Note: the PDK is modified. The flow below ran on ASAP7 with modified .lib files, in which the cells' delays, pin capacitances and power were randomly rescaled. The results are therefore not those of the original ASAP7. The other PDK files (.lef, .gds, wire RC) are unchanged.

--- src/rtl/mux_arb_nto1.sv ---
// mux_arb_nto1: N-to-1 registered multiplexer with fixed-priority or
// round-robin arbitration and a valid/ready handshake on every channel.
//
// Parameters
//   WIDTH     data bits per channel (>= 1)
//   NCH       number of input channels (>= 2)
// Ports
//   clk       clock, all state updates on the rising edge
//   rst_n     asynchronous active-low reset
//   in_data   NCH*WIDTH packed channel data, channel i at [i*WIDTH +: WIDTH]
//   in_valid  per-channel request
//   in_ready  per-channel accept (combinational, at most one bit high)
//   rr_en     0 = fixed priority (lowest index wins), 1 = round-robin
//   out_data  registered selected data
//   out_valid registered output beat valid
//   out_ready downstream accept
//   out_grant registered one-hot source channel of out_data, 0 when idle
module mux_arb_nto1 #(
  parameter int unsigned WIDTH = 4,
  parameter int unsigned NCH   = 4
) (
  input  logic                 clk,
  input  logic                 rst_n,
  input  logic [NCH*WIDTH-1:0] in_data,
  input  logic [NCH-1:0]       in_valid,
  output logic [NCH-1:0]       in_ready,
  input  logic                 rr_en,
  output logic [WIDTH-1:0]     out_data,
  output logic                 out_valid,
  input  logic                 out_ready,
  output logic [NCH-1:0]       out_grant
);

  localparam int unsigned PW = $clog2(NCH);

  logic [WIDTH-1:0] out_data_q, out_data_d;
  logic             out_valid_q, out_valid_d;
  logic [NCH-1:0]   out_grant_q, out_grant_d;
  logic [PW-1:0]    ptr_q, ptr_d;

  logic             load;
  logic             win_found;
  logic [PW-1:0]    win_idx;
  logic [PW-1:0]    scan_idx;
  logic [NCH-1:0]   win_onehot;
  logic [WIDTH-1:0] sel_data;

  // Output register may accept a new beat when empty or draining this cycle
  assign load = !out_valid_q || out_ready;

  // Winner search: scan order starts at ptr in round-robin mode, at 0 otherwise
  always_comb begin
    win_found = 1'b0;
    win_idx   = '0;
    scan_idx  = '0;
    for (int unsigned k = 0; k < NCH; k++) begin
      if (rr_en) begin
        scan_idx = PW'((32'(ptr_q) + k) % NCH);
      end else begin
        scan_idx = PW'(k);
      end
      if (!win_found && in_valid[scan_idx]) begin
        win_found = 1'b1;
        win_idx   = scan_idx;
      end
    end
  end

  assign win_onehot = NCH'(1) << win_idx;

  // Data mux for the winning channel
  always_comb begin
    sel_data = '0;
    for (int unsigned k = 0; k < NCH; k++) begin
      if (PW'(k) == win_idx) begin
        sel_data = in_data[k*WIDTH +: WIDTH];
      end
    end
  end

  // Gated by rst_n so nothing is accepted while reset is held
  assign in_ready = (load && win_found && rst_n) ? win_onehot : '0;

  // Next-state for output register and round-robin pointer
  always_comb begin
    out_data_d  = out_data_q;
    out_valid_d = out_valid_q;
    out_grant_d = out_grant_q;
    ptr_d       = ptr_q;
    if (load) begin
      if (win_found) begin
        out_data_d  = sel_data;
        out_valid_d = 1'b1;
        out_grant_d = win_onehot;
        if (rr_en) begin
          ptr_d = (win_idx == PW'(NCH - 1)) ? '0 : win_idx + PW'(1);
        end
      end else begin
        out_valid_d = 1'b0;
        out_grant_d = '0;
      end
    end
  end

  // State registers
  always_ff @(posedge clk or negedge rst_n) begin
    if (!rst_n) begin
      out_data_q  <= '0;
      out_valid_q <= 1'b0;
      out_grant_q <= '0;
      ptr_q       <= '0;
    end else begin
      out_data_q  <= out_data_d;
      out_valid_q <= out_valid_d;
      out_grant_q <= out_grant_d;
      ptr_q       <= ptr_d;
    end
  end

  assign out_data  = out_data_q;
  assign out_valid = out_valid_q;
  assign out_grant = out_grant_q;

`ifndef SYNTHESIS
  // Protocol checks, sampled mid-cycle once inputs have settled
  a_grant_onehot0 : assert property (@(negedge clk) disable iff (!rst_n)
    $onehot0(out_grant));
  a_ready_onehot0 : assert property (@(negedge clk) disable iff (!rst_n)
    $onehot0(in_ready));
  a_ready_needs_valid : assert property (@(negedge clk) disable iff (!rst_n)
    (in_ready & ~in_valid) == '0);
  a_stall_stable : assert property (@(negedge clk) disable iff (!rst_n)
    (out_valid && !out_ready) |=> ($stable(out_data) && $stable(out_grant)));
  a_valid_has_grant : assert property (@(negedge clk) disable iff (!rst_n)
    out_valid |-> (out_grant != '0));

  for (genvar gi = 0; gi < NCH; gi++) begin : g_xfer_chk
    a_xfer_data : assert property (@(negedge clk) disable iff (!rst_n)
      (in_valid[gi] && in_ready[gi]) |=>
        (out_data == $past(in_data[gi*WIDTH +: WIDTH])));
  end
`endif

endmodule

--- config.mk ---
export PLATFORM = asap7
export DESIGN_NAME = mux_arb_nto1
export DESIGN_NICKNAME = d
export VERILOG_FILES = /design/src/rtl/mux_arb_nto1.sv
export SDC_FILE = /design/constraint.sdc
export NUM_CORES = 1
export LEC_CHECK = 0
export ABC_AREA = 1
export ABC_CLOCK_PERIOD_IN_PS = 750
export BUFFER_PORTS_ARGS = -buffer_cell BUFx2_ASAP7_75t_R
export CELL_PAD_IN_SITES_DETAIL_PLACEMENT = 1
export CELL_PAD_IN_SITES_GLOBAL_PLACEMENT = 1
export CORE_MARGIN = 1.2
export CORE_UTILIZATION = 42
export CORNER = TC
export DETAILED_ROUTE_END_ITERATION = 6
export PLACE_DENSITY_LB_ADDON = 0.15
export SYNTH_ARGS = -nofsm -noshare
export SYNTH_HDL_FRONTEND = slang
export SYNTH_SLANG_ARGS = --single-unit
export TC_NLDM_LIB_FILES = /design/modified/asap7sc7p5t_AO_RVT_TT_nldm_211120.lib /design/modified/asap7sc7p5t_INVBUF_RVT_TT_nldm_220122.lib /design/modified/asap7sc7p5t_OA_RVT_TT_nldm_211120.lib /design/modified/asap7sc7p5t_SIMPLE_RVT_TT_nldm_211120.lib /design/modified/asap7sc7p5t_SEQ_RVT_TT_nldm_220123.lib
--- constraint.sdc ---
# times in ps, capacitances in fF
create_clock -name clk -period 750 [get_ports clk]
set_input_delay 112.5 -clock clk [delete_from_list [all_inputs] [get_ports clk]]
set_output_delay 112.5 -clock clk [all_outputs]
set_load 2 [all_outputs]
--- asap7_excerpts/config.mk ---
# Excerpt of asap7/config.mk
# A value set with ?= is a default, which the design's own settings replace.
export DONT_USE_CELLS          = *x1p*_ASAP7* *xp*_ASAP7*
export DONT_USE_CELLS          += SDF* ICG*
export IO_PLACER_H             ?= M4
export IO_PLACER_V             ?= M5
export PLACE_DENSITY ?= 0.60
export MIN_ROUTING_LAYER       ?= M2
export MIN_CLK_ROUTING_LAYER   ?= M4
export MAX_ROUTING_LAYER       ?= M7
--- asap7_excerpts/tech.lef ---
# Excerpt of asap7/lef/asap7_tech_1x_201209.lef
LAYER M1
  TYPE ROUTING ;
  DIRECTION VERTICAL ;
  PITCH 0.036 ;
  WIDTH 0.018 ;
END M1
LAYER M2
  TYPE ROUTING ;
  DIRECTION HORIZONTAL ;
  WIDTH 0.018 ;
  PITCH 0.045 0.036 ;
END M2
LAYER M3
  TYPE ROUTING ;
  DIRECTION VERTICAL ;
  PITCH 0.036 ;
  WIDTH 0.018 ;
END M3
LAYER M4
  TYPE ROUTING ;
  DIRECTION HORIZONTAL ;
  PITCH 0.048 ;
  WIDTH 0.024 ;
END M4
LAYER M5
  TYPE ROUTING ;
  DIRECTION VERTICAL ;
  PITCH 0.048 ;
  WIDTH 0.024 ;
END M5
LAYER M6
  TYPE ROUTING ;
  DIRECTION HORIZONTAL ;
  PITCH 0.064 ;
  WIDTH 0.032 ;
END M6
LAYER M7
  TYPE ROUTING ;
  DIRECTION VERTICAL ;
  PITCH 0.064 ;
  WIDTH 0.032 ;
  TYPE ROUTING ;
  DIRECTION VERTICAL ;
END M7
# Excerpt of asap7/lef/asap7sc7p5t_28_R_1x_220121a.lef
SITE asap7sc7p5t
  CLASS CORE ;
  SIZE 0.054 BY 0.270 ;
END asap7sc7p5t
--- asap7_excerpts/setRC.tcl ---
# Excerpt of asap7/setRC.tcl
# kohm/um and fF/um, for estimates until the routed wires are extracted.
set_layer_rc -layer M2 -resistance 4.62311E-02 -capacitance 1.84542E-01
set_layer_rc -layer M3 -resistance 3.63251E-02 -capacitance 1.53955E-01
set_layer_rc -layer M4 -resistance 2.03083E-02 -capacitance 1.89434E-01
set_layer_rc -layer M5 -resistance 1.93005E-02 -capacitance 1.71593E-01
set_layer_rc -layer M6 -resistance 1.18619E-02 -capacitance 1.76146E-01
set_layer_rc -layer M7 -resistance 1.25311E-02 -capacitance 1.47030E-01
set_wire_rc -signal -resistance 3.23151E-02 -capacitance 1.73323E-01
set_wire_rc -clock -resistance 5.13971E-02 -capacitance 1.44549E-01
--- asap7_excerpts/modified/cells.lib ---
/* Modified .lib (not the original ASAP7 values) */
/* An excerpt, not the whole library; the values are the modified ones that the flow read. It holds,
   for a selection of cell families, the type with the most instances after synthesis of the first
   run. It also covers part of the worst setup path after layout of the first run. Delay tables are
   given for some arcs of that path, cut to the rows and columns near its slews and loads. The other
   tables are samples, cut to their first index points. All files have the units and conditions of
   the first. Other cells, attributes and tables are omitted. */
/* /design/modified/asap7sc7p5t_AO_RVT_TT_nldm_211120.lib (modified) */
library (asap7sc7p5t_AO_RVT_TT_nldm_211120) {
  delay_model : table_lookup;
  capacitive_load_unit (1,ff);
  leakage_power_unit : "1pW";
  time_unit : "1ps";
  voltage_unit : "1V";
  nom_voltage : 0.7;
  lu_table_template (delay_template_7x7_x1) {
    variable_1 : input_net_transition;
    variable_2 : total_output_net_capacitance;
  }
  cell (AOI21x1_ASAP7_75t_R) {
    area : 0.11664;
    leakage_power () {
      value : 64.7491;
    }
    pin (Y) {
      direction : output;
      function : "(!A1 * !B) + (!A2 * !B)";
      timing () {
        related_pin : "A1";
        timing_sense : negative_unate;
        timing_type : combinational;
        cell_rise (delay_template_7x7_x1) {
          index_1 ("5, 10, 20");
          index_2 ("0.36, 0.72, 1.44");
          values ( \
            "10.3622, 12.3001, 16.0237", \
            "11.9439, 13.8634, 17.6093", \
            "14.3039, 16.6146, 20.7773" \
          );
        }
      }
    }
    pin (A1) {
      direction : input;
      capacitance : 1.10139;
    }
    pin (A2) {
      direction : input;
      capacitance : 0.953656;
    }
    pin (B) {
      direction : input;
      capacitance : 1.12303;
    }
  }
}
/* /design/modified/asap7sc7p5t_INVBUF_RVT_TT_nldm_220122.lib (modified) */
library (asap7sc7p5t_INVBUF_RVT_TT_nldm_211120) {
  lu_table_template (delay_template_7x7_x1) {
    variable_1 : input_net_transition;
    variable_2 : total_output_net_capacitance;
  }
  power_lut_template (power_template_7x7_x1) {
    variable_1 : input_transition_time;
    variable_2 : total_output_net_capacitance;
  }
  cell (BUFx2_ASAP7_75t_R) {
    area : 0.0729;
    pin (Y) {
      direction : output;
      function : "A";
      timing () {
        related_pin : "A";
        timing_sense : positive_unate;
        timing_type : combinational;
        cell_fall (delay_template_7x7_x1) {
          index_1 ("5, 10");
          index_2 ("1.44, 2.88, 5.76");
          values ( \
            "21.0547, 24.5302, 30.5298", \
            "22.9759, 26.4762, 32.4764" \
          );
        }
      }
    }
    pin (A) {
      direction : input;
      capacitance : 0.619764;
    }
  }
  cell (BUFx6f_ASAP7_75t_R) {
    area : 0.1458;
    leakage_power () {
      value : 401.087;
    }
    pin (Y) {
      direction : output;
      function : "A";
    }
    pin (A) {
      direction : input;
      capacitance : 1.39533;
    }
  }
  cell (INVx1_ASAP7_75t_R) {
    area : 0.04374;
    leakage_power () {
      value : 42.4618;
    }
    pin (Y) {
      direction : output;
      function : "!A";
      internal_power () {
        related_pin : "A";
        rise_power (power_template_7x7_x1) {
          index_1 ("5, 10");
          index_2 ("0.72, 1.44, 2.88");
          values ( \
            "0.2006, 0.205849, 0.209395", \
            "0.191791, 0.196743, 0.198259" \
          );
        }
      }
    }
    pin (A) {
      direction : input;
      capacitance : 0.632327;
    }
  }
  cell (INVx4_ASAP7_75t_R) {
    area : 0.08748;
    pin (Y) {
      direction : output;
      function : "!A";
      timing () {
        related_pin : "A";
        timing_sense : negative_unate;
        timing_type : combinational;
        cell_rise (delay_template_7x7_x1) {
          index_1 ("40, 80, 160");
          index_2 ("2.88, 5.76, 11.52");
          values ( \
            "16.4605, 22.2272, 30.8315", \
            "22.1462, 30.0496, 42.0592", \
            "29.861, 40.9143, 57.63" \
          );
        }
      }
    }
    pin (A) {
      direction : input;
      capacitance : 2.38318;
    }
  }
}
/* /design/modified/asap7sc7p5t_OA_RVT_TT_nldm_211120.lib (modified) */
library (asap7sc7p5t_OA_RVT_TT_nldm_211120) {
  lu_table_template (delay_template_7x7_x1) {
    variable_1 : input_net_transition;
    variable_2 : total_output_net_capacitance;
  }
  power_lut_template (power_template_7x7_x1) {
    variable_1 : input_transition_time;
    variable_2 : total_output_net_capacitance;
  }
  cell (OAI21x1_ASAP7_75t_R) {
    area : 0.11664;
    leakage_power () {
      value : 142.887;
    }
    pin (Y) {
      direction : output;
      function : "(!A1 * !A2) + (!B)";
      timing () {
        related_pin : "A2";
        timing_sense : negative_unate;
        timing_type : combinational;
        cell_rise (delay_template_7x7_x1) {
          index_1 ("10, 20, 40");
          index_2 ("5.76, 11.52");
          values ( \
            "31.9948, 54.729", \
            "34.7312, 57.4307", \
            "40.1827, 63.0701" \
          );
        }
      }
      internal_power () {
        related_pin : "B";
        when : "(!A1 * A2)";
        rise_power (power_template_7x7_x1) {
          index_1 ("5, 10, 20");
          index_2 ("0.72, 1.44, 2.88");
          values ( \
            "0.397819, 0.402092, 0.408957", \
            "0.386231, 0.393969, 0.396782", \
            "0.381195, 0.383457, 0.392378" \
          );
        }
      }
    }
    pin (A1) {
      direction : input;
      capacitance : 1.32376;
    }
    pin (A2) {
      direction : input;
      capacitance : 1.13347;
    }
    pin (B) {
      direction : input;
      capacitance : 1.48832;
    }
  }
}
/* /design/modified/asap7sc7p5t_SIMPLE_RVT_TT_nldm_211120.lib (modified) */
library (asap7sc7p5t_SIMPLE_RVT_TT_nldm_211120) {
  lu_table_template (delay_template_7x7_x1) {
    variable_1 : input_net_transition;
    variable_2 : total_output_net_capacitance;
  }
  cell (AND3x1_ASAP7_75t_R) {
    area : 0.08748;
    leakage_power () {
      value : 73.5548;
    }
    pin (Y) {
      direction : output;
      function : "(A * B * C)";
      timing () {
        related_pin : "A";
        timing_sense : positive_unate;
        timing_type : combinational;
        cell_rise (delay_template_7x7_x1) {
          index_1 ("40, 80, 160");
          index_2 ("0.72, 1.44, 2.88, 5.76");
          values ( \
            "30.0099, 33.7262, 40.0691, 51.5517", \
            "36.4012, 40.125, 46.5199, 58.231", \
            "45.4233, 49.2805, 55.7565, 67.4074" \
          );
        }
      }
    }
    pin (A) {
      direction : input;
      capacitance : 0.760784;
    }
    pin (B) {
      direction : input;
      capacitance : 0.713389;
    }
    pin (C) {
      direction : input;
      capacitance : 0.712454;
    }
  }
  cell (NAND2x1_ASAP7_75t_R) {
    area : 0.08748;
    leakage_power () {
      value : 64.7772;
    }
    pin (Y) {
      direction : output;
      function : "(!A) + (!B)";
      timing () {
        related_pin : "A";
        timing_sense : negative_unate;
        timing_type : combinational;
        cell_rise (delay_template_7x7_x1) {
          index_1 ("20, 40, 80");
          index_2 ("1.44, 2.88, 5.76");
          values ( \
            "21.1926, 27.7846, 40.7451", \
            "28.6119, 36.3241, 49.4054", \
            "39.3777, 49.6659, 65.932" \
          );
        }
      }
    }
    pin (A) {
      direction : input;
      capacitance : 1.29714;
    }
    pin (B) {
      direction : input;
      capacitance : 1.29733;
    }
  }
  cell (NOR2x1_ASAP7_75t_R) {
    area : 0.08748;
    leakage_power () {
      value : 40.2108;
    }
    pin (Y) {
      direction : output;
      function : "(!A * !B)";
      timing () {
        related_pin : "A";
        timing_sense : negative_unate;
        timing_type : combinational;
        cell_rise (delay_template_7x7_x1) {
          index_1 ("5, 10, 20");
          index_2 ("0.72, 1.44");
          values ( \
            "12.06, 15.7057", \
            "14.0138, 17.6883", \
            "17.1159, 21.2047" \
          );
        }
      }
    }
    pin (A) {
      direction : input;
      capacitance : 1.22166;
    }
    pin (B) {
      direction : input;
      capacitance : 1.24096;
    }
  }
  cell (OR3x1_ASAP7_75t_R) {
    area : 0.08748;
    leakage_power () {
      value : 51.369;
    }
    pin (Y) {
      direction : output;
      function : "(A) + (B) + (C)";
      timing () {
        related_pin : "A";
        timing_sense : positive_unate;
        timing_type : combinational;
        cell_rise (delay_template_7x7_x1) {
          index_1 ("20, 40, 80");
          index_2 ("0.72, 1.44");
          values ( \
            "13.7487, 16.1063", \
            "16.6599, 19.0758", \
            "20.4329, 22.8855" \
          );
        }
      }
    }
    pin (A) {
      direction : input;
      capacitance : 0.656575;
    }
    pin (B) {
      direction : input;
      capacitance : 0.613899;
    }
    pin (C) {
      direction : input;
      capacitance : 0.614216;
    }
  }
  cell (TIEHIx1_ASAP7_75t_R) {
    area : 0.04374;
    leakage_power () {
      value : 0.534868;
    }
    pin (H) {
      direction : output;
      function : "1";
    }
  }
  cell (XNOR2x1_ASAP7_75t_R) {
    area : 0.17496;
    leakage_power () {
      value : 148.703;
    }
    pin (Y) {
      direction : output;
      function : "(A * B) + (!A * !B)";
      timing () {
        related_pin : "A";
        timing_sense : positive_unate;
        timing_type : combinational;
        when : "B";
        cell_rise (delay_template_7x7_x1) {
          index_1 ("5, 10, 20");
          index_2 ("0.72, 1.44, 2.88");
          values ( \
            "16.7731, 18.6639, 21.6811", \
            "18.0222, 19.8299, 22.9164", \
            "20.7463, 22.5449, 25.6676" \
          );
        }
      }
    }
    pin (A) {
      direction : input;
      capacitance : 1.3676;
    }
    pin (B) {
      direction : input;
      capacitance : 1.36472;
    }
  }
}
/* /design/modified/asap7sc7p5t_SEQ_RVT_TT_nldm_220123.lib (modified) */
library (asap7sc7p5t_SEQ_RVT_TT_nldm_220123) {
  lu_table_template (delay_template_7x7) {
    variable_1 : input_net_transition;
    variable_2 : total_output_net_capacitance;
  }
  power_lut_template (passive_power_template_7x1) {
    variable_1 : input_transition_time;
  }
  cell (DFFASRHQNx1_ASAP7_75t_R) {
    area : 0.37908;
    leakage_power () {
      value : 152.934;
    }
    pin (QN) {
      direction : output;
      function : "IQN";
      timing () {
        related_pin : "CLK";
        timing_sense : non_unate;
        timing_type : rising_edge;
        cell_fall (delay_template_7x7) {
          index_1 ("20, 40");
          index_2 ("5.76, 11.52, 23.04");
          values ( \
            "90.0246, 112.727, 153.44", \
            "95.9799, 118.698, 159.38" \
          );
        }
      }
    }
    pin (CLK) {
      direction : input;
      capacitance : 0.615656;
      internal_power () {
        when : "(!D * !RESETN * !SETN * !QN)";
        rise_power (passive_power_template_7x1) {
          index_1 ("5, 10, 20");
          values ( \
            "0.411202, 0.406726, 0.399211" \
          );
        }
      }
    }
    pin (D) {
      direction : input;
      capacitance : 0.747033;
    }
    pin (RESETN) {
      direction : input;
      capacitance : 0.983921;
    }
    pin (SETN) {
      direction : input;
      capacitance : 1.43567;
    }
    ff (IQN,IQNN) {
      clear : "!SETN";
      clocked_on : "CLK";
      next_state : "!D";
      preset : "!RESETN";
    }
  }
}
The following results are with the modified .lib, not the original.
======== Word level (Yosys, flattened, before mapping) ========
Cells that the tools add are included.
storage, ports and cells
  register bits ........................... 11
  output and inout bits ................... 13
  bits of input ports ..................... 24
  word-level logic and storage cells ...... 58
cells by class
  order comparisons ....................... 4
  shifts and indexed selects .............. 1
  reduce and logical (&&, ||, !) cells .... 13
  add/subtract/negate cells ............... 4
  multiplexer cells ....................... 28
  eq/ne operators ......................... 4
operators with widths
  cell                                                                          number
  4-bit 2-to-1 mux                                                              6
  2-bit 2-to-1 mux                                                              9
  2-bit by 3-bit less-than comparator with 1-bit output, second input constant  4
  1-bit 2-to-1 mux                                                              9
  1-bit binary-select mux with 2-bit select                                     4
  1-bit logical AND                                                             5
  2-bit by 1-bit adder with 2-bit output, second input constant                 2
  2-bit adder, second input constant                                            2
  2-bit == test, first input constant                                           2
  1-bit zero test                                                               4
  1-bit by 2-bit left shift with 4-bit output, first input constant             1
  3-bit AND reduction                                                           1
  1-bit by 2-bit == test with 1-bit output, first input constant                1
  2-bit == test, second input constant                                          1
  2-bit zero test                                                               1
  2-bit AND reduction                                                           1
  1-bit logical OR                                                              1

======== Logic depth before layout (Yosys ltp) ========
Gate-level depths: netlist of the first run.
  word-level depth ........................ 18
  depth in mapped cells ................... 13
  gate-level depth less buffers ........... 12

======== Worst setup path before layout of the first run ========
Ideal clock, no wire load.
  kind .................................... input-to-output
  start point ............................. input port rr_en
  end point ............................... output port in_ready[1]
  path slack .............................. 264.8 ps
  data required time ...................... 637.5 ps
  cell stages on the path ................. 12
  path buffers ............................ 2
  arrival time ............................ 372.7 ps
  path through ............................ BUFx6f > INVx5 > OAI21x1 > INVx1 > OAI21x1 > INVx1 > OAI21x1 > OAI21x1 > AOI21x1 > BUFx3 > AND2x2 > AND3x1
between the ends
  longest elaborated chain between the ends .. 16
  elaborated cells on any way between the ends .. 30
  classes of those cells .................. shift: 1; mux: 21; reduce/logical: 8
RTL lines
  what                                       line  source
  from (decl)                                27    input logic rr_en,
  2-bit 2-to-1 mux                           57    if (rr_en) begin
  1-bit binary-select mux with 2-bit select  62    if (!win_found && in_valid[scan_idx]) begin
  1-bit 2-to-1 mux (implied by the code)     62
  1-bit 2-to-1 mux                           62
  1-bit zero test                            62
  1-bit logical AND                          62
  1-bit 2-to-1 mux                           62
  1-bit zero test                            62
  1-bit logical AND                          62
  1-bit 2-to-1 mux                           62
  1-bit zero test                            62
  1-bit logical AND                          62
  1-bit 2-to-1 mux                           62
  1-bit logical AND (2 in series)            82    assign in_ready = (load && win_found && rst_n) ? win_onehot : '0;
  4-bit 2-to-1 mux *                         82
  to (decl)                                  26    output logic [NCH-1:0] in_ready,
Mark *: on every way between the ends. The rest lies on a longest branch, timed or not. The select of a mux whose other input is x is not followed.

======== Final worst setup path of the first run ========
  start point ............................. register ptr_q[0]
  end point ............................... output port in_ready[3]
between the ends
  longest elaborated chain between the ends .. 16
  elaborated cells on any way between the ends .. 33
  classes of those cells .................. add/sub: 3; shift: 1; mux: 21; reduce/logical: 8
RTL lines
  what                                                                             line  source
  from (decl)                                                                      39    logic [PW-1:0] ptr_q, ptr_d;
  from (signal assigned)                                                           116   ptr_q <= ptr_d;
  branches (longest 15 deep; another with 2-bit by 1-bit adder with 2-bit output)  n/a
  4-bit 2-to-1 mux *                                                               82
Every way passes the cells marked *. The select of a mux whose other input is x is not followed.

======== Use of the excerpt's cells after synthesis of the first run ========
cells by type
  library cell      number  area of all instances (µm²)
  INVx1             40      1.750
  OAI21x1           16      1.866
  AND3x1            14      1.225
  DFFASRHQNx1       11      4.170
  OR3x1             11      0.962
  AOI21x1           10      1.166
  NAND2x1           6       0.525
  BUFx6f            4       0.583
  NOR2x1            4       0.350
  XNOR2x1           1       0.175
  INVx4             1       0.087
  TIEHIx1           1       0.044
  other types (11)  39      3.587
  total             158     16.490

======== Slew, load and delay along the final worst setup path of the first run ========
Loads are pin plus wire capacitance. Wire resistance can move a delay away from a plain table lookup.
start of the path
  kind .................................... reg-to-output
  launch clock arrival .................... 48.8 ps
arc by arc
  library cell  arc        edge in and out  input wire delay (ps)  input transition (ps)  fanout  load (fF)  arc delay (ps)
  DFFASRHQNx1   CLK -> QN  rise -> fall     0.0                    28.8                   7       9.62       107.0
  INVx4         A -> Y     fall -> rise     1.3                    90.4                   7       6.73       33.2
  AND3x1        A -> Y     rise -> rise     0.9                    40.9                   2       1.95       36.0
  OAI21x1       A2 -> Y    rise -> fall     0.2                    23.6                   3       3.64       21.0
  NAND2x1       A -> Y     fall -> rise     0.4                    31.0                   4       4.46       39.5
  OAI21x1       A1 -> Y    rise -> fall     0.4                    55.4                   1       1.17       16.7
  OAI21x1       A2 -> Y    fall -> rise     0.1                    23.9                   12      9.62       50.2
  INVx2         A -> Y     rise -> fall     1.7                    94.9                   10      7.70       43.4
  NAND2x1       A -> Y     fall -> rise     0.2                    53.6                   2       1.73       33.9
  OR3x1         A -> Y     rise -> rise     0.2                    35.6                   1       0.97       16.8
  INVx1         A -> Y     rise -> fall     0.1                    11.1                   1       0.74       8.8
  BUFx2         A -> Y     fall -> fall     0.1                    8.9                    1       2.16       24.2
end of the path
  arrival time ............................ 485.4 ps
  data required time ...................... 637.5 ps
  path slack .............................. 152.1 ps

The following results are with the modified .lib, not the original.
==> results.md, run 1 <==
* Design area at 20.4 um2
* DR vias/cell at about 5.6
* Slowest CP cell: DFFASRHQNx1
* Area of the multi-input gates at 9.40 um2
* Synth Instances at 158
* Cts repair resizes at 0
* XOR/XNOR share of the synthesized area at 0.0106
* Slew @ Worst Pin at around 140 ps
* Placed cell area at ~20 um2
* Number of diodes at 0
* Yosys top cell by area: DFFASRHQNx1
* Post-synthesis cell area at 16.5 um2
* Cell mode on critical path: OAI21x1
* Worst reg2reg startpoint: ptr_q[0]
* Synth cell types at 23
* Routed wl M4 at 16 um
* Critical Path Max Stage Delay at around 110 ps
* I/O pin count at 37
* Synth Area per Inst at 0.104 um2
* Worst Path Buf+Inv at 4
* GRT overflow at 0
* Vias in the first global route at roughly 1500
* Pins over their slew limit at 0
* Tmin final at ~600 ps
* Crit path DAT at between 400 and 500 ps
* Worst setup SP type: flip-flop
* IO Port Bufs at 36
* Core Rows at 22
* Fillers at 344
* Setup violators final at 0
* Htree depth at 1
* Placeable Area at 36.9 um2
* Unrepaired setup endpoints after global routing: no
* Critical Path Source: ptr_q[0]
* Fin Hold WS at a little under 70 ps
* Sink Count at 11
* Max Cap Violations at 0
* Critical Path Fanout Max at 12
* Clock root cell: BUFx2
* Leak at ~11 nW
* Compound-Gate Fraction of Synth Area at 0.242
* DRC viols at 0
* Initial Utilization at 0.447
* Setup TNS at 0 ps
* Clock transition at the registers of the reported paths at between 20 and 30 ps
* Critical Path End Type: output pin
* Status: finished clean
* Clock Skew at between 3 and 4 ps
* Syn. warnings at 1
* Synth top area share at 0.253
* Max Clk Rate at ~1.7 GHz
* Final GP Congestion at 0.513
* Initial DRT Pass Iterations at 2
* Fin util at 0.552
* Seq/Total Area, Yosys at 0.253
* Ratio of cells with drive above 1 in the final layout at 0.327
* WL M3 at around 180 um
* Min-delay worst type: in2async
* CTS Buf Count at 3
* Adder-cell share of the synthesized area at 0
* CTS tree: done
* Post-CTS Hold Buffers at 0
* Overall routing resource usage at 0.0635
* Worst rel slew slack at 0.559
* Final Cycle Share at 0.797
* Worst reg-to-reg path cell count at 10
* Required time of the critical path at around 640 ps
* Setup crit end: in_ready[3]
* Reg2Reg Setup Slack at approximately 300 ps
* Crit path depth at 11
* Postcts setup bufs at 0
* Wl on M2 at ~150 um
* Skew-Pair Late Insertion Delay at roughly 50 ps
* CP delay by family, top: simple AND/OR/NAND/NOR gates
* CP Cell Sequence: INVx4 -> AND3x1 -> OAI21x1 -> NAND2x1 -> OAI21x1 -> OAI21x1 -> INVx2 -> NAND2x1 -> OR3x1 -> INVx1 -> BUFx2
* Final #Nets at 227
* DR WL/cell at about 1.5 um
* HPWL after detailed placement at about 330 um
* First-pass GRT wire length at ~630 um
* Cell Pwr Density at roughly 10000 nW/um2
* VDD IR-drop max at between 2000 and 2500 uV
* FF-to-FF End: ptr_q[1]
* Area contributors post-synth: DFFASRHQNx1 25%, OAI21x1 11%, INVx1 11%, AND3x1 7.4%, AOI21x1 7.1%
* Area Overhead vs Synth at 23.5%
* Die W at roughly 8.7 um
* Hold Fails Final Rpt at 0
* Total wire length at roughly 370 um
* Die height at 8.67 um
* Commonest non-fill, non-tap cells in the layout: 40 x INVx1, 40 x BUFx2, 16 x OAI21x1
* Largest net degree at the start of global routing at 16
* Storage cell area at 4.17 um2
* Total number of vias at ~1400
* Initial DRC count at 6
* Final antenna-violating net count at 0
* Die area at between 70 and 80 um2
* Simple-Gate Fraction of Synth Area at 0.317
* Largest family of logic cells by synthesized area: simple AND/OR/NAND/NOR gates
* Maximum root-to-sink buffer count at 2
* FF+latch count, synth at 11
* Critical path class: reg2out
worst min-delay path by stage:
| stage | slack, ps | end | cells after the start | startpoint |
|---|---|---|---|---|
| floorplan | 75 | out_data[0] | 2 | out_data[0] |
| global placement | 76 | out_data[1] | 2 | out_data[1] |
| detailed placement | 76 | out_data[1] | 2 | out_data[1] |
| CTS | 69 | out_data[2] | 1 | rst_n |
| global route | 69 | out_data[2] | 1 | rst_n |
| finish | 68 | out_data[2] | 1 | rst_n |
cells by family after synthesis:
logic type                Yosys count
buffers and inverters              51
DFF                                11
other                               1
and+or+nand+nor                    58
xor gates and xnor gates            1
AOI/OAI and AO/OA                  36
cell usage after synthesis:
| cell type | number |
|---|---|
| BUFx6f | 4 |
| INVx4 | 1 |
| DFFASRHQNx1 | 11 |
| TIEHIx1 | 1 |
| AND2x2 | 9 |
| NAND2x2 | 1 |
| INVx2 | 3 |
| NOR2x1 | 4 |
| OR3x2 | 1 |
| OR3x1 | 11 |
| INVx1 | 40 |
| XNOR2x1 | 1 |
| INVx5 | 1 |
| AO21x1 | 5 |
| OR4x1 | 6 |
| AO32x1 | 1 |
| OR2x2 | 6 |
| NAND2x1 | 6 |
| OA21x2 | 4 |
| AND3x1 | 14 |
| OAI21x1 | 16 |
| AOI21x1 | 10 |
| BUFx3 | 2 |
worst reg2reg max path: cells and delay by family, from the launching register on:
family | cells | stage delay (ps)
AOI/OAI and AO/OA | 3 | 118
and+or+nand+nor | 4 | 136
DFF | 1 | 107
buffers and inverters | 3 | 72
metal layers:
layer / share of wire / global-route usage
M2: 0.40 / 0.131
M3: 0.50 / 0.133
M4: 0.043 / 0.00966
M5: 0.060 / 0.0329
M7: 0 / 0
M6: 0 / 0
registers in the layout, summed over array words and instances, names as in the netlist:
| register | count |
|---|---|
| out_data | 4 |
| out_grant | 4 |
| out_valid | 1 |
| ptr_q | 2 |
power by group:
group	switching, mW	internal [mW]
Clock	0.00712	0.00848
Combinational	0.0722	0.0669
Sequential	0.00659	0.0438
per-stage QoR:
step | power [mW] | instances | setup slack [ps]
floorplan | 0.179 | 168 | 265
global placement | 0.190 | 242 | 182
detailed placement | 0.192 | 242 | 170
CTS | 0.207 | 246 | 149
global route | 0.214 | 246 | 124
finish | 0.205 | 246 | 152
layout make-up:
class                           count  area share
Timing Repair Buffer               36       0.129
Multi-Input combinational cell     95       0.462
Tie cell                           11      0.0236
Tap cell                           44      0.0630
Inverter                           45       0.104
Clock buffer                        4      0.0143
Sequential cell                    11       0.205
Note: power is estimated with default switching activity, not from simulation.
==> run 2: changes to the inputs <==
--- a/config.mk
+++ b/config.mk
@@ -6,12 +6,12 @@
 export NUM_CORES = 1
 export LEC_CHECK = 0
 export ABC_AREA = 1
-export ABC_CLOCK_PERIOD_IN_PS = 750
+export ABC_CLOCK_PERIOD_IN_PS = 580
 export BUFFER_PORTS_ARGS = -buffer_cell BUFx2_ASAP7_75t_R
 export CELL_PAD_IN_SITES_DETAIL_PLACEMENT = 1
 export CELL_PAD_IN_SITES_GLOBAL_PLACEMENT = 1
 export CORE_MARGIN = 1.2
-export CORE_UTILIZATION = 42
+export CORE_UTILIZATION = 39
 export CORNER = TC
 export DETAILED_ROUTE_END_ITERATION = 6
 export PLACE_DENSITY_LB_ADDON = 0.15
==> constraint.sdc (replaced) <==
# times in ps, capacitances in fF
create_clock -name clk -period 580 [get_ports clk]
set_input_delay 87 -clock clk [delete_from_list [all_inputs] [get_ports clk]]
set_output_delay 87 -clock clk [all_outputs]
set_load 2 [all_outputs]
The following results are with the modified .lib, not the original.
==> run 2 against run 1 <==
  * Combinational power rose by 35%
  * Design area increased by 1.6%
  * Global-route usage rose by 0.21 points
  * Sequential share of layout area decreased by 0.32 points
  * Total power rose by 34%
  * Core utilization fell by 3.4 points
  * Largest power group unchanged
  * Clock power increased by 33%
==> results.md, run 2 (same netlist as run 1, synthesis figures left out) <==
* Final antenna-violating net count at 0 (unchanged)
* Unrepaired setup endpoints after global routing: no
* Total wire length at 393 um (+6.5%)
* Fin Hold WS at 39.4 ps (-28.5 ps)
* Setup crit end: in_ready[2]
* Max Clk Rate at 1.81 GHz
* Clock Skew at 1.32 ps (-1.95 ps)
* Fin cells at 251 (+2.0%)
* Critical path class: reg2out
* Routed wl M4 at 30 um (+88%)
* Crit path DAT at 466 ps (-20 ps)
* Leak at 10.8 nW (+3.0%)
* Initial DRT Pass Iterations at 2 (unchanged)
* Area Overhead vs Synth at 25.5%
* VDD IR-drop max at 2800 uV (+39%)
* Tmin final at about 550 ps
* DR WL/cell at 1.57 um (+4.4%)
* Reg2Reg Setup Slack at 156 ps (-147 ps)
* Die height at 8.90 um (+2.7%)
* Cts repair resizes at 0 (unchanged)
* Cells after DPL at 247 (+2.1%)
* Clock root cell: BUFx2
* Status: finished clean
* Worst reg2reg startpoint: ptr_q[0]
* First-pass GRT wire length at 660 um (+4.1%)
* Setup violators final at 0 (unchanged)
* Htree depth at 1 (unchanged)
* Worst setup SP type: flip-flop
* Initial DRC count at 32 (+26)
* Critical Path Fanout Max at 8 (-4)
* Pins over their slew limit at 0 (unchanged)
* CTS Buf Count at 3 (unchanged)
* Worst rel slew slack at 0.672 (+0.113)
* DRC viols at 0 (unchanged)
* Grt M4 use at 0.0320 (+0.0224)
* HPWL after detailed placement at 342 um (+3.8%)
* Overall routing resource usage at 0.0656 (+0.00212)
* GR peak layer: M2
* GR Layer Usage M2 at 0.134 (+0.00210)
* M3 usage at 0.133 (+0.000142)
* Final Cycle Share at 0.953
* Core Rows at 23 (+4.5%)
* Commonest non-fill, non-tap cells in the layout: 40 x INVx1, 40 x BUFx2, 16 x OAI21x1
* Vias in the first global route at 1482 (+0.068%)
* Placeable Area at 39.9 um2 (+8.2%)
* Hold Fails Final Rpt at 0 (unchanged)
* Cell Pwr Density at 13200 nW/um2 (+32%)
* Setup TNS at 0 ps (unchanged)
* Critical Path End Type: output pin
* Wl on M2 at 154 um (+5.5%)
* Postcts setup bufs at 0 (unchanged)
* CTS tree: done
* Total number of vias at 1421 (+3.2%)
* Post-CTS Hold Buffers at 0 (unchanged)
* GRT overflow at 0 (unchanged)
* Largest net degree at the start of global routing at 16 (unchanged)
* IO Port Bufs at 36 (unchanged)
* Initial Utilization at 0.413 (-0.0338)
* WL M3 at 190 um (+3.3%)
* Clock transition at the registers of the reported paths at 32 ps (+3 ps)
* DR vias/cell at 5.66 (+1.1%)
* Die area at 79.2 um2 (+5.5%)
* Worst reg-to-reg path cell count at 11 (+1)
* Final #Nets at 230 (+1.3%)
* Maximum root-to-sink buffer count at 2 (unchanged)
* Min-delay worst type: in2async
* Ratio of cells with drive above 1 in the final layout at 0.337 (+0.00985)
* Max Cap Violations at 0 (unchanged)
* Slew @ Worst Pin at 105 ps (-36.1 ps)
* Required time of the critical path at 493 ps (-144 ps)
* Critical Path Source: ptr_q[0]
* Final GP Congestion at 0.482 (-6.0%)
* FF-to-FF End: out_data[0]
* Die W at 8.90 um (+2.7%)
* Number of diodes at 0 (unchanged)
* Sink Count at 11 (unchanged)
* Skew-Pair Late Insertion Delay at 49 ps (about the same)
* I/O pin count at 37 (unchanged)
## run 2: cell count changes in the layout (fill, tap and decap cells not counted)
cell   before  now
BUFx3       0    3
## run 2: worst min path at each step
| stage | from | to | slack, ps | cells after the start |
|---|---|---|---|---|
| after global placement | out_data[3] | out_data[3] | 76 | 2 |
| after global routing | rst_n | out_data[0] | 39 | 1 |
| final | rst_n | out_data[3] | 39 | 1 |
| after floorplan | rst_n | out_data[0] | 65 | 0 |
| after detailed placement | out_data[3] | out_data[3] | 77 | 2 |
| after CTS | rst_n | out_data[3] | 41 | 1 |
## run 2: area by class of cell
type / instances / area, um2
Timing Repair Buffer: 39 / 2.89
Multi-Input combinational cell: 95 / 9.40
Fill cell: 351 / 19.2
Inverter: 45 / 2.11
Tie cell: 11 / 0.481
Clock buffer: 4 / 0.292
Sequential cell: 11 / 4.17
Tap cell: 46 / 1.34
## run 2: per-stage QoR
stage	total power [mW]	cell area, um2	setup WS, ps	util
global route	0.285	20.7	7.18	0.518
CTS	0.276	20.7	25.9	0.518
detailed placement	0.255	20.4	72.7	0.511
finish	0.274	20.7	27.5	0.518
floorplan	0.232	16.9	146	-
global placement	0.253	20.4	80.4	0.511
## run 2: worst max-delay path, cell delays in order (launching register included)
cell         delay, ps
DFFASRHQNx1        108
INVx4               33
AND3x1              37
OAI21x1             22
NAND2x1             40
OAI21x1             18
OAI21x1             38
BUFx3               39
NAND2x1             12
INVx1               15
AND3x1              25
BUFx2               25
## run 2: metal layers
metal | share of wire | vias up
M6 | 0 | 0
M2 | 0.39 | 746
M4 | 0.076 | 21
M7 | 0 | -
M5 | 0.046 | 0
M1 | - | 580
M3 | 0.48 | 74
## run 2: power by group
group / internal (mW) / switching (mW)
Sequential: 0.0567 / 0.00859
Combinational: 0.0926 / 0.0955
Clock: 0.0110 / 0.00975
Total: 0.160 / 0.114
==> run 3: changes to the inputs <==
--- a/config.mk
+++ b/config.mk
@@ -8,10 +8,8 @@
 export ABC_AREA = 1
 export ABC_CLOCK_PERIOD_IN_PS = 580
 export BUFFER_PORTS_ARGS = -buffer_cell BUFx2_ASAP7_75t_R
-export CELL_PAD_IN_SITES_DETAIL_PLACEMENT = 1
-export CELL_PAD_IN_SITES_GLOBAL_PLACEMENT = 1
 export CORE_MARGIN = 1.2
-export CORE_UTILIZATION = 39
+export CORE_UTILIZATION = 43
 export CORNER = TC
 export DETAILED_ROUTE_END_ITERATION = 6
 export PLACE_DENSITY_LB_ADDON = 0.15
The following results are with the modified .lib, not the original.
==> run 3 against run 2 <==
  * Flip-flop and latch count stayed put
  * Design area is 0.70% lower
  * Critical endpoint is now in_ready[1]
  * Largest cell class unchanged
  * Sequential share of layout area is 0.14 points higher
  * Register-to-register slack better by 5 ps
  * Combinational power is 3% lower
  * Critical path depth stayed put
  * Worst setup slack better by 5.7 ps
  * Non-clock buffer count is 1 lower
  * Fmax is 1.0% higher
  * Clock skew is 2.7 ps higher
  * Global-route usage is 1.3 points lower
  * Clock power is 3% lower
==> results.md, run 3 (same netlist as run 1, synthesis figures left out) <==
* DRC viols at 0 (unchanged)
* DR WL/cell at 1.27 um (-19%)
* Setup TNS at 0 ps (unchanged)
* Status: finished clean
* Vias in the first global route at 1310 (-12%)
* Sink Count at 11 (unchanged)
* Pins over their slew limit at 0 (unchanged)
* FF-to-FF End: out_data[3]
* Int Power at 0.157 mW (-1.8%)
* Required time of the critical path at 493 ps (about the same)
* Placeable Area at 36.2 um2 (-9.2%)
* Final #Nets at 229 (-0.43%)
* Commonest non-fill, non-tap cells in the layout: 40 x INVx1, 40 x BUFx2, 16 x OAI21x1
* Critical Path Fanout Max at 10 (+2)
* Maximum root-to-sink buffer count at 2 (unchanged)
* Worst reg-to-reg path cell count at 10 (-1)
* Min-delay worst type: in2async
* NetSw at 0.110 mW (-3.4%)
* Slew @ Worst Pin at 107 ps (+2.33 ps)
* DR vias/cell at 5.60 (-1.1%)
* Reg2Reg Setup Slack at 160 ps (+5 ps)
* Total wire length at 316 um (-20%)
* Htree depth at 1 (unchanged)
* Wl on M2 at 122 um (-21%)
* Critical path class: reg2out
* CTS tree: done
* Seq pwr share at 0.244 (+0.006)
* Skew-Pair Late Insertion Delay at 49 ps (about the same)
* VDD IR-drop max at 2920 uV (+4.5%)
* Area Overhead vs Synth at 24.6%
* Clock transition at the registers of the reported paths at 30 ps (-2 ps)
* Cts repair resizes at 0 (unchanged)
* Die W at 8.59 um (-3.5%)
* Total number of vias at 1389 (-2.3%)
* Routed wl M4 at 24 um (-20%)
* First-pass GRT wire length at 525 um (-20%)
* Number of diodes at 0 (unchanged)
* Worst rel slew slack at 0.665 (-0.00727)
* Overall routing resource usage at 0.0523 (-0.0133)
* Hold Fails Final Rpt at 0 (unchanged)
* Core Rows at 22 (-4.3%)
* Initial DRT Pass Iterations at 2 (unchanged)
* Tmin final at 547 ps (-5.67 ps)
* Ratio of cells with drive above 1 in the final layout at 0.333 (-0.00325)
* Initial DRC count at 26 (-19%)
* Final GP Congestion at 0.501 (+3.8%)
* Clock root cell: BUFx2
* Setup violators final at 0 (unchanged)
* Sw Share at 0.411 (-0.00415)
* Cell Pwr Density at 13000 nW/um2 (-1.8%)
* Critical Path End Type: output pin
* GRT overflow at 0 (unchanged)
* CTS Buf Count at 3 (unchanged)
* I/O pin count at 37 (unchanged)
* WL M3 at 147 um (-23%)
* Final Cycle Share at 0.943 (-0.00977)
* HPWL after detailed placement at 281 um (-18%)
* Fin util at 0.567 (+0.0483)
* Clock Skew at 4.07 ps (+2.75 ps)
* Leak at 10.7 nW (-1.0%)
* Crit path DAT at 460 ps (-6 ps)
* Unrepaired setup endpoints after global routing: no
* Comb pwr share at 0.681 (-0.005)
* Max Clk Rate at 1.83 GHz (+1.0%)
* Die height at 8.59 um (-3.5%)
* Final antenna-violating net count at 0 (unchanged)
* IO Port Bufs at 36 (unchanged)
* Clk pwr share at 0.075 (about the same)
* Worst setup SP type: flip-flop
* Worst reg2reg startpoint: ptr_q[0]
* Postcts setup bufs at 0 (unchanged)
* Post-CTS Hold Buffers at 0 (unchanged)
* Largest net degree at the start of global routing at 16 (unchanged)
* Initial Utilization at 0.455 (+0.0417)
* Die area at 73.8 um2 (-6.8%)
* Max Cap Violations at 0 (unchanged)
run 3: power groups by stage:
stage / logic [mW] / registers [mW] / clock network (mW)
2_1_floorplan: 0.169 / 0.0625 / 0
3_3_place_gp: 0.182 / 0.0662 / 0
3_5_place_dp: 0.183 / 0.0665 / 0
4_1_cts: 0.183 / 0.0653 / 0.0204
5_1_grt: 0.191 / 0.0659 / 0.0211
6_report: 0.182 / 0.0652 / 0.0200
run 3: how the worst max path moves through the flow:
stage	end	startpoint	slack [ps]	depth (start not counted)
final	in_ready[1]	ptr_q[0]	33	11
after global routing	in_ready[3]	ptr_q[0]	15	11
after CTS	in_ready[1]	ptr_q[0]	32	11
after detailed placement	in_ready[0]	rr_en	74	12
after global placement	in_ready[0]	rr_en	79	12
after floorplan	in_ready[1]	rr_en	146	12
run 3: layout make-up:
cell class | count | area (um2)
multi-input cells | 95 | 9.40
fillers | 240 | 15.7
tie cells | 11 | 0.481
flip-flops and latches | 11 | 4.17
clock buffers | 4 | 0.292
well taps | 44 | 1.28
inverters | 45 | 2.11
repair buffers | 38 | 2.80
run 3: stage by stage:
stage | hold WS [ps] | worst slack, ps | area, um2 | total power, mW | cells
floorplan | 64.8 | 146 | 16.9 | 0.232 | 168
global placement | 76.5 | 79.2 | 20.3 | 0.248 | 244
detailed placement | 76.5 | 73.9 | 20.3 | 0.250 | 244
CTS | 42.6 | 32.3 | 20.5 | 0.269 | 248
global route | 42.1 | 15.3 | 20.5 | 0.278 | 248
finish | 41.8 | 33.1 | 20.5 | 0.267 | 248
run 3: critical path, stage by stage, from the launching register on:
cell and delay (ps):
DFFASRHQNx1 107, INVx4 33, NAND2x1 34, OAI21x1 18, OR2x2 22, OAI21x1 20, NAND2x1 23, OAI21x1 31
INVx2 38, AND2x2 30, AND3x1 24, BUFx2 25
run 3: per-layer routing:
layer / part of all wire / track usage
M6: 0 / 0
M2: 0.39 / 0.113
M4: 0.076 / 0.0114
M3: 0.47 / 0.0999
M5: 0.066 / 0.0312
M7: 0 / 0
